<file path="config.mk">
export PLATFORM = ihp-sg13g2
export DESIGN_NAME = prog_loader
export DESIGN_NICKNAME = d
export VERILOG_FILES = /design/src/rtl/prog_loader_pkg.sv /design/src/rtl/prog_loader_word_assembler.sv /design/src/rtl/prog_loader.sv
export SDC_FILE = /design/constraint.sdc
export NUM_CORES = 1
export LEC_CHECK = 0
export BUFFER_PORTS_ARGS = -buffer_cell sg13g2_buf_4
export CORE_MARGIN = 24
export CORE_UTILIZATION = 25
export DETAILED_ROUTE_END_ITERATION = 10
export GPL_TIMING_DRIVEN = 0
export HOLD_SLACK_MARGIN = 0.03
export MAX_ROUTING_LAYER = Metal4
export PLACE_DENSITY = 0.4
export REMOVE_ABC_BUFFERS = 1
export SYNTH_ARGS = -nofsm -noshare
export SYNTH_HDL_FRONTEND = slang
export SYNTH_SLANG_ARGS = --single-unit
</file>
<file path="constraint.sdc">
create_clock -name CLK -period 1.7 [get_ports CLK]
set_clock_uncertainty 0.15 [all_clocks]
set_input_delay 0.34 -clock CLK [delete_from_list [all_inputs] [get_ports CLK]]
set_output_delay 0.34 -clock CLK [all_outputs]
set_load 0.02 [all_outputs]
</file>
<file path="src/rtl/prog_loader_pkg.sv">
// rtl/prog_loader_pkg.sv - shared loader states, header length and checksum width
package prog_loader_pkg;

  typedef enum logic [2:0] {
    ST_IDLE   = 3'd0,
    ST_LEN_HI = 3'd1,
    ST_LEN_LO = 3'd2,
    ST_DATA   = 3'd3,
    ST_CHK    = 3'd4,
    ST_DONE   = 3'd5,
    ST_ERR    = 3'd6
  } state_e;

  localparam int HDR_BYTES = 2;
  localparam int LEN_W     = 8 * HDR_BYTES;
  localparam int CHK_W     = 8;

  // States in which the loader consumes stream bytes; also the busy window.
  function automatic logic accepts_bytes(input state_e s);
    return s inside {ST_LEN_HI, ST_LEN_LO, ST_DATA, ST_CHK};
  endfunction

  function automatic logic [CHK_W-1:0] chk_update(input logic [CHK_W-1:0] c,
                                                  input logic [7:0]       b);
    return c ^ b;
  endfunction

endpackage

</file>
<file path="src/rtl/prog_loader_word_assembler.sv">
// rtl/prog_loader_word_assembler.sv - big-endian byte-to-word assembler with word-valid pulse
module word_assembler #(
  parameter int WORD_BYTES = 4
) (
  input  logic                    clk,
  input  logic                    rst_n,
  input  logic                    clear,
  input  logic [7:0]              byte_in,
  input  logic                    byte_valid,
  output logic [8*WORD_BYTES-1:0] word_out,
  output logic                    word_valid
);

  localparam int CNT_W   = (WORD_BYTES > 1) ? $clog2(WORD_BYTES) : 1;
  localparam int SHIFT_W = 8 * (WORD_BYTES - 1);
  localparam logic [CNT_W-1:0] LAST = CNT_W'(WORD_BYTES - 1);

  logic [CNT_W-1:0]   cnt_q, cnt_d;
  logic [SHIFT_W-1:0] shift_q, shift_d;

  // The final byte completes the word combinationally so the caller can
  // register the write without losing a cycle of stream bandwidth.
  always_comb begin
    cnt_d      = cnt_q;
    shift_d    = shift_q;
    word_valid = byte_valid && (cnt_q == LAST);
    word_out   = {shift_q, byte_in};
    if (clear) begin
      cnt_d = '0;
    end else if (byte_valid) begin
      cnt_d   = word_valid ? '0 : cnt_q + 1'b1;
      shift_d = SHIFT_W'({shift_q, byte_in});
    end
  end

  always_ff @(posedge clk or negedge rst_n) begin
    if (!rst_n) begin
      cnt_q   <= '0;
      shift_q <= '0;
    end else begin
      cnt_q   <= cnt_d;
      shift_q <= shift_d;
    end
  end

endmodule

</file>
<file path="src/rtl/prog_loader.sv">
// rtl/prog_loader.sv - loads a length-prefixed, XOR-checked program stream into instruction memory
module prog_loader
  import prog_loader_pkg::*;
#(
  parameter int INST_WIDTH = 32,
  parameter int MAX_WORDS  = 256
) (
  input  logic                  CLK,
  input  logic                  RST,
  input  logic                  START,
  input  logic [7:0]            BYTE_IN,
  input  logic                  BYTE_VALID,
  output logic                  BYTE_READY,
  output logic                  IM_WE,
  output logic [INST_WIDTH-1:0] IM_ADDR,
  output logic [INST_WIDTH-1:0] IM_WD,
  output logic                  CPU_RST_N,
  output logic                  BUSY,
  output logic                  DONE,
  output logic                  ERROR
);

  localparam int BPW        = INST_WIDTH / 8;
  localparam int ADDR_SHIFT = $clog2(BPW);

  state_e                state_q, state_d;
  logic [LEN_W-1:0]      len_q, len_d;
  logic [LEN_W-1:0]      word_cnt_q, word_cnt_d;
  logic [CHK_W-1:0]      chk_q, chk_d;
  logic                  im_we_q, im_we_d;
  logic [INST_WIDTH-1:0] im_addr_q, im_addr_d;
  logic [INST_WIDTH-1:0] im_wd_q, im_wd_d;

  logic                  byte_fire;
  logic                  start_fire;
  logic                  asm_valid;
  logic                  asm_word_valid;
  logic [INST_WIDTH-1:0] asm_word;
  logic [LEN_W-1:0]      len_lo_val;

  assign BYTE_READY = accepts_bytes(state_q);
  assign BUSY       = accepts_bytes(state_q);
  assign DONE       = (state_q == ST_DONE);
  assign ERROR      = (state_q == ST_ERR);
  assign CPU_RST_N  = (state_q == ST_DONE);
  assign IM_WE      = im_we_q;
  assign IM_ADDR    = im_addr_q;
  assign IM_WD      = im_wd_q;

  assign byte_fire  = BYTE_VALID && BYTE_READY;
  assign start_fire = START && (state_q inside {ST_IDLE, ST_DONE, ST_ERR});
  assign asm_valid  = byte_fire && (state_q == ST_DATA);

  word_assembler #(
    .WORD_BYTES(BPW)
  ) u_word_assembler (
    .clk       (CLK),
    .rst_n     (RST),
    .clear     (start_fire),
    .byte_in   (BYTE_IN),
    .byte_valid(asm_valid),
    .word_out  (asm_word),
    .word_valid(asm_word_valid)
  );

  always_comb begin
    state_d    = state_q;
    len_d      = len_q;
    word_cnt_d = word_cnt_q;
    chk_d      = chk_q;
    im_we_d    = 1'b0;
    im_addr_d  = im_addr_q;
    im_wd_d    = im_wd_q;
    len_lo_val = {len_q[LEN_W-1:8], BYTE_IN};

    unique case (state_q)
      ST_IDLE, ST_DONE, ST_ERR: begin
        if (START) begin
          state_d    = ST_LEN_HI;
          len_d      = '0;
          word_cnt_d = '0;
          chk_d      = '0;
        end
      end
      ST_LEN_HI: begin
        if (byte_fire) begin
          len_d   = {BYTE_IN, len_q[7:0]};
          state_d = ST_LEN_LO;
        end
      end
      ST_LEN_LO: begin
        if (byte_fire) begin
          len_d = len_lo_val;
          if (len_lo_val == '0 || 32'(len_lo_val) > 32'(MAX_WORDS)) state_d = ST_ERR;
          else                                                      state_d = ST_DATA;
        end
      end
      ST_DATA: begin
        if (byte_fire) begin
          chk_d = chk_update(chk_q, BYTE_IN);
          // Leave DATA as the last word is issued, so a byte arriving during
          // the write cycle is taken as the checksum.
          if (asm_word_valid) begin
            im_we_d    = 1'b1;
            im_addr_d  = INST_WIDTH'(word_cnt_q) << ADDR_SHIFT;
            im_wd_d    = asm_word;
            word_cnt_d = word_cnt_q + 1'b1;
            if (word_cnt_d == len_q) state_d = ST_CHK;
          end
        end
      end
      ST_CHK: begin
        if (byte_fire) state_d = (BYTE_IN == chk_q) ? ST_DONE : ST_ERR;
      end
      default: state_d = ST_IDLE;
    endcase
  end

  always_ff @(posedge CLK or negedge RST) begin
    if (!RST) begin
      state_q    <= ST_IDLE;
      len_q      <= '0;
      word_cnt_q <= '0;
      chk_q      <= '0;
      im_we_q    <= 1'b0;
      im_addr_q  <= '0;
      im_wd_q    <= '0;
    end else begin
      state_q    <= state_d;
      len_q      <= len_d;
      word_cnt_q <= word_cnt_d;
      chk_q      <= chk_d;
      im_we_q    <= im_we_d;
      im_addr_q  <= im_addr_d;
      im_wd_q    <= im_wd_d;
    end
  end

endmodule

</file>
==> flow_summary.json, run 1 <==
{
  "grt_max_degree": 17,
  "cpMostUsedCell": "nand4_1",
  "synth_top_area_frac": 0.543,
  "gp_congestion": 0.602,
  "synth_flop_cell": "dfrbpq_1",
  "drtIter0Drc": 179,
  "vias_per_cell": 6.05,
  "fmax_mhz": 605,
  "yosysMostFrequentCell": "dfrbpq_1",
  "multi_input_area_um2": 3920,
  "firstDrtPassIters": 4,
  "cts_tree": "built",
  "synth.largest_area_cell": "dfrbpq_1",
  "cp_cell_sequence": "buf_8 -> nand4_1 -> buf_4 -> buf_1 -> nor3_2 -> xnor2_1 -> a21oi_1 -> nand4_1 -> or4_1 -> o21ai_1",
  "placed_area_um2": 11300,
  "antenna_left": 0,
  "irDropWorstVdd_mv": 10.9,
  "floorplan.rows": 53,
  "synth.cell_area_um2": 10700,
  "worst_pin_slew_ps": 396,
  "numCtsBuffers": 49,
  "final_nets": 734,
  "hold_viol_final": 0,
  "critPathSlowestCell": "or4_1",
  "h-tree-depth": 5,
  "p_per_area_nw_per_um2": 807,
  "min_path_type": "input port to flip-flop",
  "cp-start-kind": "flip-flop",
  "utilization": 0.330,
  "ios": 82,
  "yosysSeqAreaShare": 0.543,
  "drv_fanout": 1,
  "critPathCaptureType": "flip-flop",
  "drv_cap": 0,
  "fillers": 2668,
  "root_buffer": "buf_8",
  "groute.usage.overall": 0.0670,
  "drc": 0,
  "synthCells": 563,
  "period_share": 0.973,
  "area_delta_synth_final_pct": 27.9,
  "clk_pin_slew_ps": 20,
  "crit_arrival_ps": 1740,
  "die_h_um": 254,
  "dp_hpwl_um": 16800,
  "path_class": "flip-flop to flip-flop",
  "globalRouteOverflowTotal": 0,
  "wl_um": 23300,
  "clk_latency_ps": 370,
  "die_w_um": 254,
  "period_needed_ps": 1650,
  "regArea_um2": 5800,
  "status": "complete, but fails checks",
  "final_cell_area_um2": 13600,
  "drive_gt1_frac": 0.241,
  "core_um2": 41400,
  "critPathMaxFanout": 5,
  "die-area_um2": 64700,
  "grt_pass1_wl_um": 35100,
  "rsz0062_at_grt": "true",
  "critPathMaxStageDelay_ps": 240,
  "final-max-slew-violation-count": 0,
  "cp.required_ps": 1790,
  "routedWlPerCell_um": 31.9,
  "finalPower_w": 0.0110,
  "antenna_found_initial": 0,
  "yosysUniqueCellTypes": 37,
  "diodes": 0,
  "failed_checks": "fanout limit",
  "cts_sinks": 118,
  "initial_utilization": 0.258,
  "ys_warn_count": 1,
  "p_leak_nw": 1840,
  "io_buffers": 65,
  "tap_cells": 0,
  "netlist_top_cells_count": "dfrbpq_1, o21ai_1, mux2_1",
  "setup-violations-final": 0,
  "synth_area_leaders": "dfrbpq_1, mux2_1, o21ai_1, nand2_1, buf_1",
  "synth_seq_cells": 118,
  "slew_headroom": 0.842,
  "synth.avg_cell_area_um2": 18.9,
  "cts_buffer_depth": 3,
  "grt_pass1_vias": 4695,
  "num_vias": 4420
}
## stage by stage
step / std cells / hold WS [ps] / worst slack, ps / TNS, ps
after floorplan: 511 / 112 / -2210 / -138760
after global placement: 576 / 126 / -4560 / -311340
after detailed placement: 631 / 130 / -1280 / -71650
after CTS: 713 / 33.0 / 0.666 / 0
after global routing: 730 / 36.8 / -52.6 / -143
final: 730 / 54.1 / 45.9 / 0
## metal layers
metal,global-route usage,vias up,routed length (um)
Metal4,0.00173,0,648
Metal1,-,2316,-
Metal2,0.116,2016,12000
Metal5,-,-,0
Metal3,0.0793,88,10600
## layout by cell type, fill, tap and decap left out, types with 4 or more instances in the layout
cell type and instances:
a21o_1 4, a21oi_1 19, a22oi_1 19, and2_1 6, buf_1 59, buf_16 19
buf_2 10, buf_4 71, buf_8 44, dfrbpq_1 109, dfrbpq_2 9, dlygate4sd3_1 6
inv_1 43, mux2_1 60, nand2_1 38, nand2b_1 7, nand3_1 8, nand4_1 6
nor2_1 20, nor2_2 6, nor2b_1 9, nor3_1 8, o21ai_1 76, tielo 16
xnor2_1 19, xor2_1 6
## worst max-delay path, delay by kind of cell (launching register included)
kind	cells	cell delay, ps
flops	1	190
compound gates	2	160
simple gates	4	650
xor+xnor	1	110
buf+inv	3	270
## repair_timing
item	4_1_cts	5_1_grt
pin swaps	10	17
setup buffers	23	17
hold buffers	3	3
endpoints found under the hold margin	4	4
resized for setup	54	30
setup endpoints to repair	98	82
## kinds of logic (layout without fill, tap and decap cells)
kind of cell	Yosys count	after routing	synth area share
multiplexers	61	61	0.104
other	1	16	0.000681
buffers and inverters	101	253	0.0938
AND/OR/NAND/NOR	134	134	0.114
AO/OA/AOI/OAI	123	123	0.111
XOR/XNOR	25	25	0.0341
flip-flops	118	118	0.543
## layout make-up
cell class | count | share of cell area
clock inverter | 10 | 0.00399
clock buffer | 49 | 0.110
sequential | 118 | 0.425
inverter | 34 | 0.0140
multi-input combinational | 343 | 0.288
tie | 16 | 0.00852
timing repair buffer | 160 | 0.150
## path summary, 6_finish.rpt
kind | startpoint | endpoint | slack (ps) | cells after the start
worst max-delay path | word_cnt_q[0] | state_q[2] | 50 | 10
worst min-delay path | BYTE_IN[7] | u_word_assembler.shift_q[7] | 50 | 3
worst max register to register | word_cnt_q[0] | state_q[2] | 50 | 10
worst min register to register | u_word_assembler.cnt_q[1] | u_word_assembler.cnt_q[1] | 130 | 2
max in group asynchronous | RST | IM_WD[15] | 210 | 6
min in group asynchronous | RST | word_cnt_q[9] | 220 | 2
## where the power goes
group	switching [W]	internal, W	total [W]
registers	0.000316	0.00475	0.00506
logic	0.00102	0.000992	0.00202
clock network	0.00111	0.00280	0.00392
total	0.00245	0.00854	0.0110
## flip-flops by register name, summed over array words and instances (netlist names)
name,count
IM_WD,32
u_word_assembler.shift_q,24
IM_ADDR,16
len_q,16
word_cnt_q,16
chk_q,8
state_q,3
u_word_assembler.cnt_q,2
IM_WE,1
Power figures use the tool's default switching activity.
==> run 2, diff against run 1 <==
CORE_UTILIZATION = 36   (was 25)
PLACE_DENSITY = 0.6   (was 0.4)
==> run 2 against run 1 <==
  * The run still ends with fanout limit unresolved
  * Clock power barely moved
  * Maximum frequency up 0.83%
  * Global-route usage up 1.3 points
  * Hold slack got worse by 14 ps
  * Utilization increased by 14 points
  * Combinational power decreased by 6%
  * Sequential share of layout area up 0.67 points
  * Worst setup slack better by 14 ps
  * Cell count decreased by 2.6%
  * Power fell by 1.3%
  * Sequential power barely moved
==> flow_summary.json, run 2 (synthesized netlist as in run 1, its figures left out) <==
{
  "critPathBufInv": 2,
  "rsz0062_at_grt": "true",
  "final_cell_mix": "dfrbpq_1, o21ai_1, buf_4, mux2_1, buf_8",
  "crit_arrival_ps": 1720,
  "cp_cell_sequence": "buf_8 -> nand4_1 -> buf_4 -> nor3_2 -> xnor2_1 -> a21oi_1 -> nand4_1 -> nor4_2 -> a21oi_1",
  "slew_headroom": 0.805,
  "antenna_left": 0,
  "power_switching_w": 0.00238,
  "grt_pass1_vias": 4597,
  "drive_gt1_frac": 0.235,
  "globalRouteOverflowTotal": 0,
  "cp.depth": 9,
  "cp-start-kind": "flip-flop",
  "drv_cap": 0,
  "io_buffers": 65,
  "dp_hpwl_um": 15000,
  "floorplan.rows": 44,
  "min-delay-start": "BYTE_VALID",
  "failed_checks": "fanout limit",
  "largest_reg_flops": 32,
  "cp_top_family": "simple AND/OR/NAND/NOR gates",
  "ios": 82,
  "cts_buffer_depth": 3,
  "die_h_um": 220,
  "area_delta_synth_final_pct": 25.9,
  "antenna_found_initial": 0,
  "h-tree-depth": 5,
  "top_layer_used": "Metal4",
  "final_nets": 715,
  "p_per_area_nw_per_um2": 809,
  "routedWlPerCell_um": 29.1,
  "die_w_um": 220,
  "clk_pin_slew_ps": 30,
  "tap_cells": 0,
  "final-max-slew-violation-count": 0,
  "hold_depth": 3,
  "final_common_cell": "dfrbpq_1",
  "grt_max_degree": 17,
  "cp.required_ps": 1780,
  "routed-wl-metal4_um": 873,
  "critPathCaptureType": "flip-flop",
  "min_path_type": "input port to flip-flop",
  "crit_start": "word_cnt_q[0]",
  "fmax_mhz": 610,
  "cts_sinks": 118,
  "drv_fanout": 1,
  "r2r_start": "word_cnt_q[0]",
  "setup-violations-final": 0,
  "route.metal3.wl_um": 9050,
  "hold_viol_final": 0,
  "critPathMaxStageDelay_ps": 250,
  "r2r_cells": 9,
  "cts_tree": "built",
  "fin_hold_ws_ps": 40.1,
  "diodes": 0,
  "critPathSlowestCell": "nor4_2",
  "core_um2": 28600,
  "initial_utilization": 0.373,
  "clk_latency_ps": 370,
  "tns_ps": 0,
  "combPwrFrac": 0.175,
  "root_buffer": "buf_8",
  "irDropWorstVdd_mv": 10.6,
  "path_class": "flip-flop to flip-flop",
  "utilization": 0.469,
  "internal_power_w": 0.00847,
  "status": "complete, but fails checks",
  "wl_um": 20700,
  "firstDrtPassIters": 5,
  "worst_pin_slew_ps": 489,
  "drt-metal2-wl_um": 10700,
  "period_needed_ps": 1640,
  "drc": 0,
  "gp_congestion": 0.627,
  "groute.usage.overall": 0.0795,
  "numCtsBuffers": 49,
  "p_sw_frac": 0.219,
  "p_seq_frac": 0.467,
  "p_leak_nw": 1060,
  "period_share": 0.965,
  "clkPwrFrac": 0.359,
  "grt_pass1_wl_um": 31700,
  "die-area_um2": 48400,
  "drtIter0Drc": 254,
  "num_vias": 4390,
  "critPathMaxFanout": 8,
  "cts_hold_buf": 0,
  "vias_per_cell": 6.17
}
## run 2: cell types whose count changed in the layout (fill, tap and decap cells not counted), moves of 2 or more
cell           change
buf_1             -11
dlygate4sd3_1      -6
buf_2              -5
buf_8              +5
nor2_1             +3
nor2_2             -3
buf_16             -2
## run 2: per-stage QoR
step	instances	power [W]	cell area [um2]	worst slack, ps
6_report	711	0.0109	13400	59.4
4_1_cts	706	0.0109	13200	1.02
3_3_place_gp	576	0.00674	10900	-4130
3_5_place_dp	635	0.00687	11300	-1080
5_1_grt	711	0.0113	13400	-24.0
2_1_floorplan	511	0.00614	9950	-2210
## run 2: cell type report
class	count	area [um2]
repair buffers	141	1850
flip-flops and latches	118	5800
tie cells	16	116
multi-input cells	343	3910
clock buffers	49	1500
inverters	34	191
fillers	1627	15200
clock inverters	10	54.4
## run 2: worst paths after layout
kind / endpoint / slack (ps)
min reg2reg: u_word_assembler.cnt_q[1] / 130
max in group asynchronous: IM_WD[10] / 460
min in group asynchronous: state_q[0] / 440
max: state_q[1] / 60
max reg2reg: state_q[1] / 60
min: u_word_assembler.cnt_q[0] / 40
## run 2: timing repair
item | CTS | global route
pin swaps | 8 | 11
endpoints found under the hold margin | 0 | 0
setup endpoints to repair | 97 | 52
resized for setup | 51 | 30
setup buffers | 14 | 5
## run 2: layer usage
layer | global-route usage | vias to the layer above
Metal5 | - | -
Metal4 | 0 | 0
Metal3 | 0.0909 | 109
Metal2 | 0.144 | 2001
Metal1 | - | 2280
## run 2: power by group through the flow
stage / registers (W) / clock network (W) / logic, W
floorplan: 0.00512 / 0 / 0.00101
global placement: 0.00511 / 0 / 0.00163
detailed placement: 0.00507 / 0 / 0.00180
CTS: 0.00507 / 0.00394 / 0.00186
global route: 0.00513 / 0.00410 / 0.00208
finish: 0.00506 / 0.00390 / 0.00189
## run 2: worst reg2reg max path: cells and delay by family (launching register included)
kind / cells / stage delay, ps
AND/OR/NAND/NOR: 4 / 660
flip-flops: 1 / 200
AO/OA/AOI/OAI: 2 / 190
XOR/XNOR: 1 / 100
buffers and inverters: 2 / 210
==> run 3, diff against run 2 <==
CELL_PAD_IN_SITES_DETAIL_PLACEMENT = 1   (was default)
CELL_PAD_IN_SITES_GLOBAL_PLACEMENT = 1   (was default)
PLACE_DENSITY = 0.7   (was 0.6)
SYNTH_HIERARCHICAL = 1   (was default)
==> run 3 against run 2 <==
  * The flow finishes with violations (fanout limit, setup timing)
  * Synthesized cell count grew 8.3%
  * Register-to-register slack lost 390 ps
  * Critical path depth grew 7
  * Combinational power grew 21%
  * Largest power group unchanged
  * Clock power grew 1%
  * Largest cell class unchanged
  * Count of clock-buffer cells in the layout is the same
  * Cell area grew 12%
  * Via count grew 19%
  * Non-clock buffer count grew 49
  * Worst setup slack lost 390 ps
  * Power grew 2.5%
==> flow_summary.json, run 3 <==
{
  "power_switching_w": 0.00268,
  "synthCells": 610,
  "grt_pass1_wl_um": 41900,
  "final-max-slew-violation-count": 0,
  "ys_warn_count": 4,
  "drv_fanout": 1,
  "min-delay-start": "BYTE_IN[4]",
  "synth.avg_cell_area_um2": 18.3,
  "setup_ws_ps": -336,
  "critPathCaptureType": "flip-flop",
  "numCtsBuffers": 49,
  "internal_power_w": 0.00845,
  "cp.required_ps": 1790,
  "path_class": "flip-flop to flip-flop",
  "drive_gt1_frac": 0.259,
  "fmax_mhz": 491,
  "globalRouteOverflowTotal": 0,
  "largest_reg_flops": 32,
  "slew_headroom": 0.802,
  "critPathMaxFanout": 4,
  "synth_area_leaders": "dfrbpq_1, mux2_1, o21ai_1, nand2_1, buf_1",
  "die_h_um": 224,
  "status": "complete, but fails checks",
  "irDropWorstVdd_mv": 15.7,
  "whs_endpoint": "len_q[4]",
  "clk_latency_ps": 380,
  "drtIter0Drc": 233,
  "top_layer_used": "Metal4",
  "root_buffer": "buf_8",
  "synth.cell_area_um2": 11200,
  "num_vias": 5211,
  "cp-start-kind": "flip-flop",
  "rr_endpoint": "state_q[0]",
  "crit_start": "state_q[0]",
  "failed_checks": "fanout limit, setup timing",
  "yosysMostFrequentCell": "dfrbpq_1",
  "tap_cells": 0,
  "r2r_slack_ps": -340,
  "grt_pass1_vias": 5438,
  "yosysUniqueCellTypes": 38,
  "synth.largest_area_cell": "dfrbpq_1",
  "synth_top_area_frac": 0.517,
  "p_sw_frac": 0.241,
  "clk_pin_slew_ps": 20,
  "final_cell_mix": "dfrbpq_1, o21ai_1, buf_1, buf_4, mux2_1",
  "cp_cell_sequence": "buf_8 -> nor2b_2 -> nand2_2 -> nor2_2 -> buf_8 -> and2_1 -> and2_2 -> nor2b_2 -> o21ai_1 -> a22oi_1 -> buf_4 -> nor4_2 -> nand4_1 -> buf_2 -> nor4_2 -> nor3_2",
  "initial_utilization": 0.373,
  "netlist_top_cells_count": "dfrbpq_1, o21ai_1, mux2_1, nand2_1, buf_1",
  "cts_tree": "built",
  "ios": 82,
  "die-area_um2": 50300,
  "final_nets": 800,
  "p_seq_frac": 0.441,
  "finalPower_w": 0.0111,
  "final_common_cell": "dfrbpq_1",
  "antenna_found_initial": 0,
  "area_delta_synth_final_pct": 34.7,
  "firstDrtPassIters": 5,
  "cts_buffer_depth": 3,
  "routedWlPerCell_um": 34.9,
  "hold_depth": 3,
  "critPathBufInv": 4,
  "r2r_cells": 16,
  "period_share": 1.20,
  "floorplan.rows": 45,
  "critPathSlowestCell": "dfrbpq_2",
  "cts_sinks": 118,
  "diodes": 0,
  "vias_per_cell": 6.55,
  "drc": 0,
  "critPathMaxStageDelay_ps": 190,
  "die_w_um": 224,
  "min_path_type": "input port to flip-flop",
  "r2r_start": "state_q[0]",
  "route.metal3.wl_um": 11200,
  "p_per_area_nw_per_um2": 739,
  "cp_top_family": "simple AND/OR/NAND/NOR gates",
  "clkPwrFrac": 0.354,
  "p_leak_nw": 996,
  "tns_ps": -13900,
  "gp_congestion": 0.634,
  "io_buffers": 65,
  "setup-violations-final": 72,
  "crit_arrival_ps": 2120,
  "antenna_left": 0,
  "wl_um": 27700,
  "yosysSeqAreaShare": 0.517,
  "hold_viol_final": 0,
  "synth_flop_cell": "dfrbpq_1",
  "synth_seq_cells": 118,
  "h-tree-depth": 5,
  "grt_max_degree": 17,
  "drv_cap": 0,
  "worst_pin_slew_ps": 497,
  "dp_hpwl_um": 18200,
  "rsz0062_at_grt": "true",
  "period_needed_ps": 2040,
  "core_um2": 30000,
  "combPwrFrac": 0.206,
  "routed-wl-metal4_um": 777,
  "groute.usage.overall": 0.100,
  "drt-metal2-wl_um": 15700
}
==> run 3: changes by cell type after synthesis, moves of 6 or more <==
cell / previous run / this run
a21oi_1: 20 / 13
nor4_1: 2 / 10
a22oi_1: 19 / 1
xnor2_1: 19 / 13
nand3_1: 8 / 16
nand2_1: 40 / 68
xor2_1: 6 / 12
mux2_1: 60 / 68
nor2_1: 25 / 31
buf_1: 39 / 51
inv_1: 34 / 13
==> run 3: logic make-up (layout without fill, tap and decap cells) <==
family / count (synthesis) / after routing / share of synthesized area
buffers and inverters: 93 / 264 / 0.0835
DFF: 118 / 118 / 0.517
xor gates and xnor gates: 25 / 25 / 0.0324
and+or+nand+nor: 203 / 203 / 0.165
AOI/OAI and AO/OA: 98 / 98 / 0.0840
other: 1 / 16 / 0.000649
muxes: 72 / 72 / 0.117
==> run 3: cell type report <==
type / count / area [um2]
Fill cell: 1879 / 14900
Sequential cell: 118 / 5780
Multi-Input combinational cell: 398 / 4590
Timing Repair Buffer: 190 / 2900
Clock buffer: 49 / 1500
Tie cell: 16 / 116
Inverter: 15 / 112
Clock inverter: 10 / 54.4
==> run 3: worst max-delay path by stage <==
stage | end | slack [ps] | depth (start not counted)
finish | state_q[0] | -340 | 16
global route | state_q[2] | -440 | 16
global placement | word_cnt_q[5] | -2510 | 9
floorplan | word_cnt_q[5] | -1390 | 9
detailed placement | IM_WD[24] | -1790 | 17
CTS | state_q[2] | -310 | 18
==> run 3: worst register-to-register path: cells and delay by family (launching register included) <==
family	cells	stage delay [ps]
AND/OR/NAND/NOR	10	950
buffers and inverters	4	400
AO/OA/AOI/OAI	2	220
flip-flops	1	190
==> run 3: layer usage <==
layer / GRT usage / vias to the layer above
Metal4: 0 / 0
Metal2: 0.196 / 2562
Metal1: - / 2521
Metal5: - / -
Metal3: 0.103 / 128
==> run 3: metrics by stage <==
| stage | hold WS [ps] | worst slack, ps | area, um2 | cells | util |
|---|---|---|---|---|---|
| 6_report | 43.1 | -336 | 15100 | 796 | 0.503 |
| 5_1_grt | 29.3 | -441 | 15100 | 796 | 0.503 |
| 4_1_cts | 33.3 | -306 | 14900 | 782 | 0.498 |
| 3_5_place_dp | 129 | -1790 | 11900 | 676 | 0.396 |
| 3_3_place_gp | 125 | -2510 | 11400 | 612 | 0.380 |
| 2_1_floorplan | 130 | -1390 | 10400 | 547 | - |
==> run 3: repair_timing <==
item	4_1_cts	5_1_grt
setup buffers	48	16
gates resized for setup	132	9
hold endpoints to repair	7	8
hold buffers	5	2
pin swaps	24	17
endpoints found under the setup margin	104	96
==> run 3: power groups by stage <==
stage	Combinational, W	Clock [W]	Sequential (W)
floorplan	0.00122	0	0.00484
global placement	0.00164	0	0.00491
detailed placement	0.00188	0	0.00490
CTS	0.00218	0.00395	0.00489
global route	0.00247	0.00413	0.00494
finish	0.00229	0.00394	0.00491
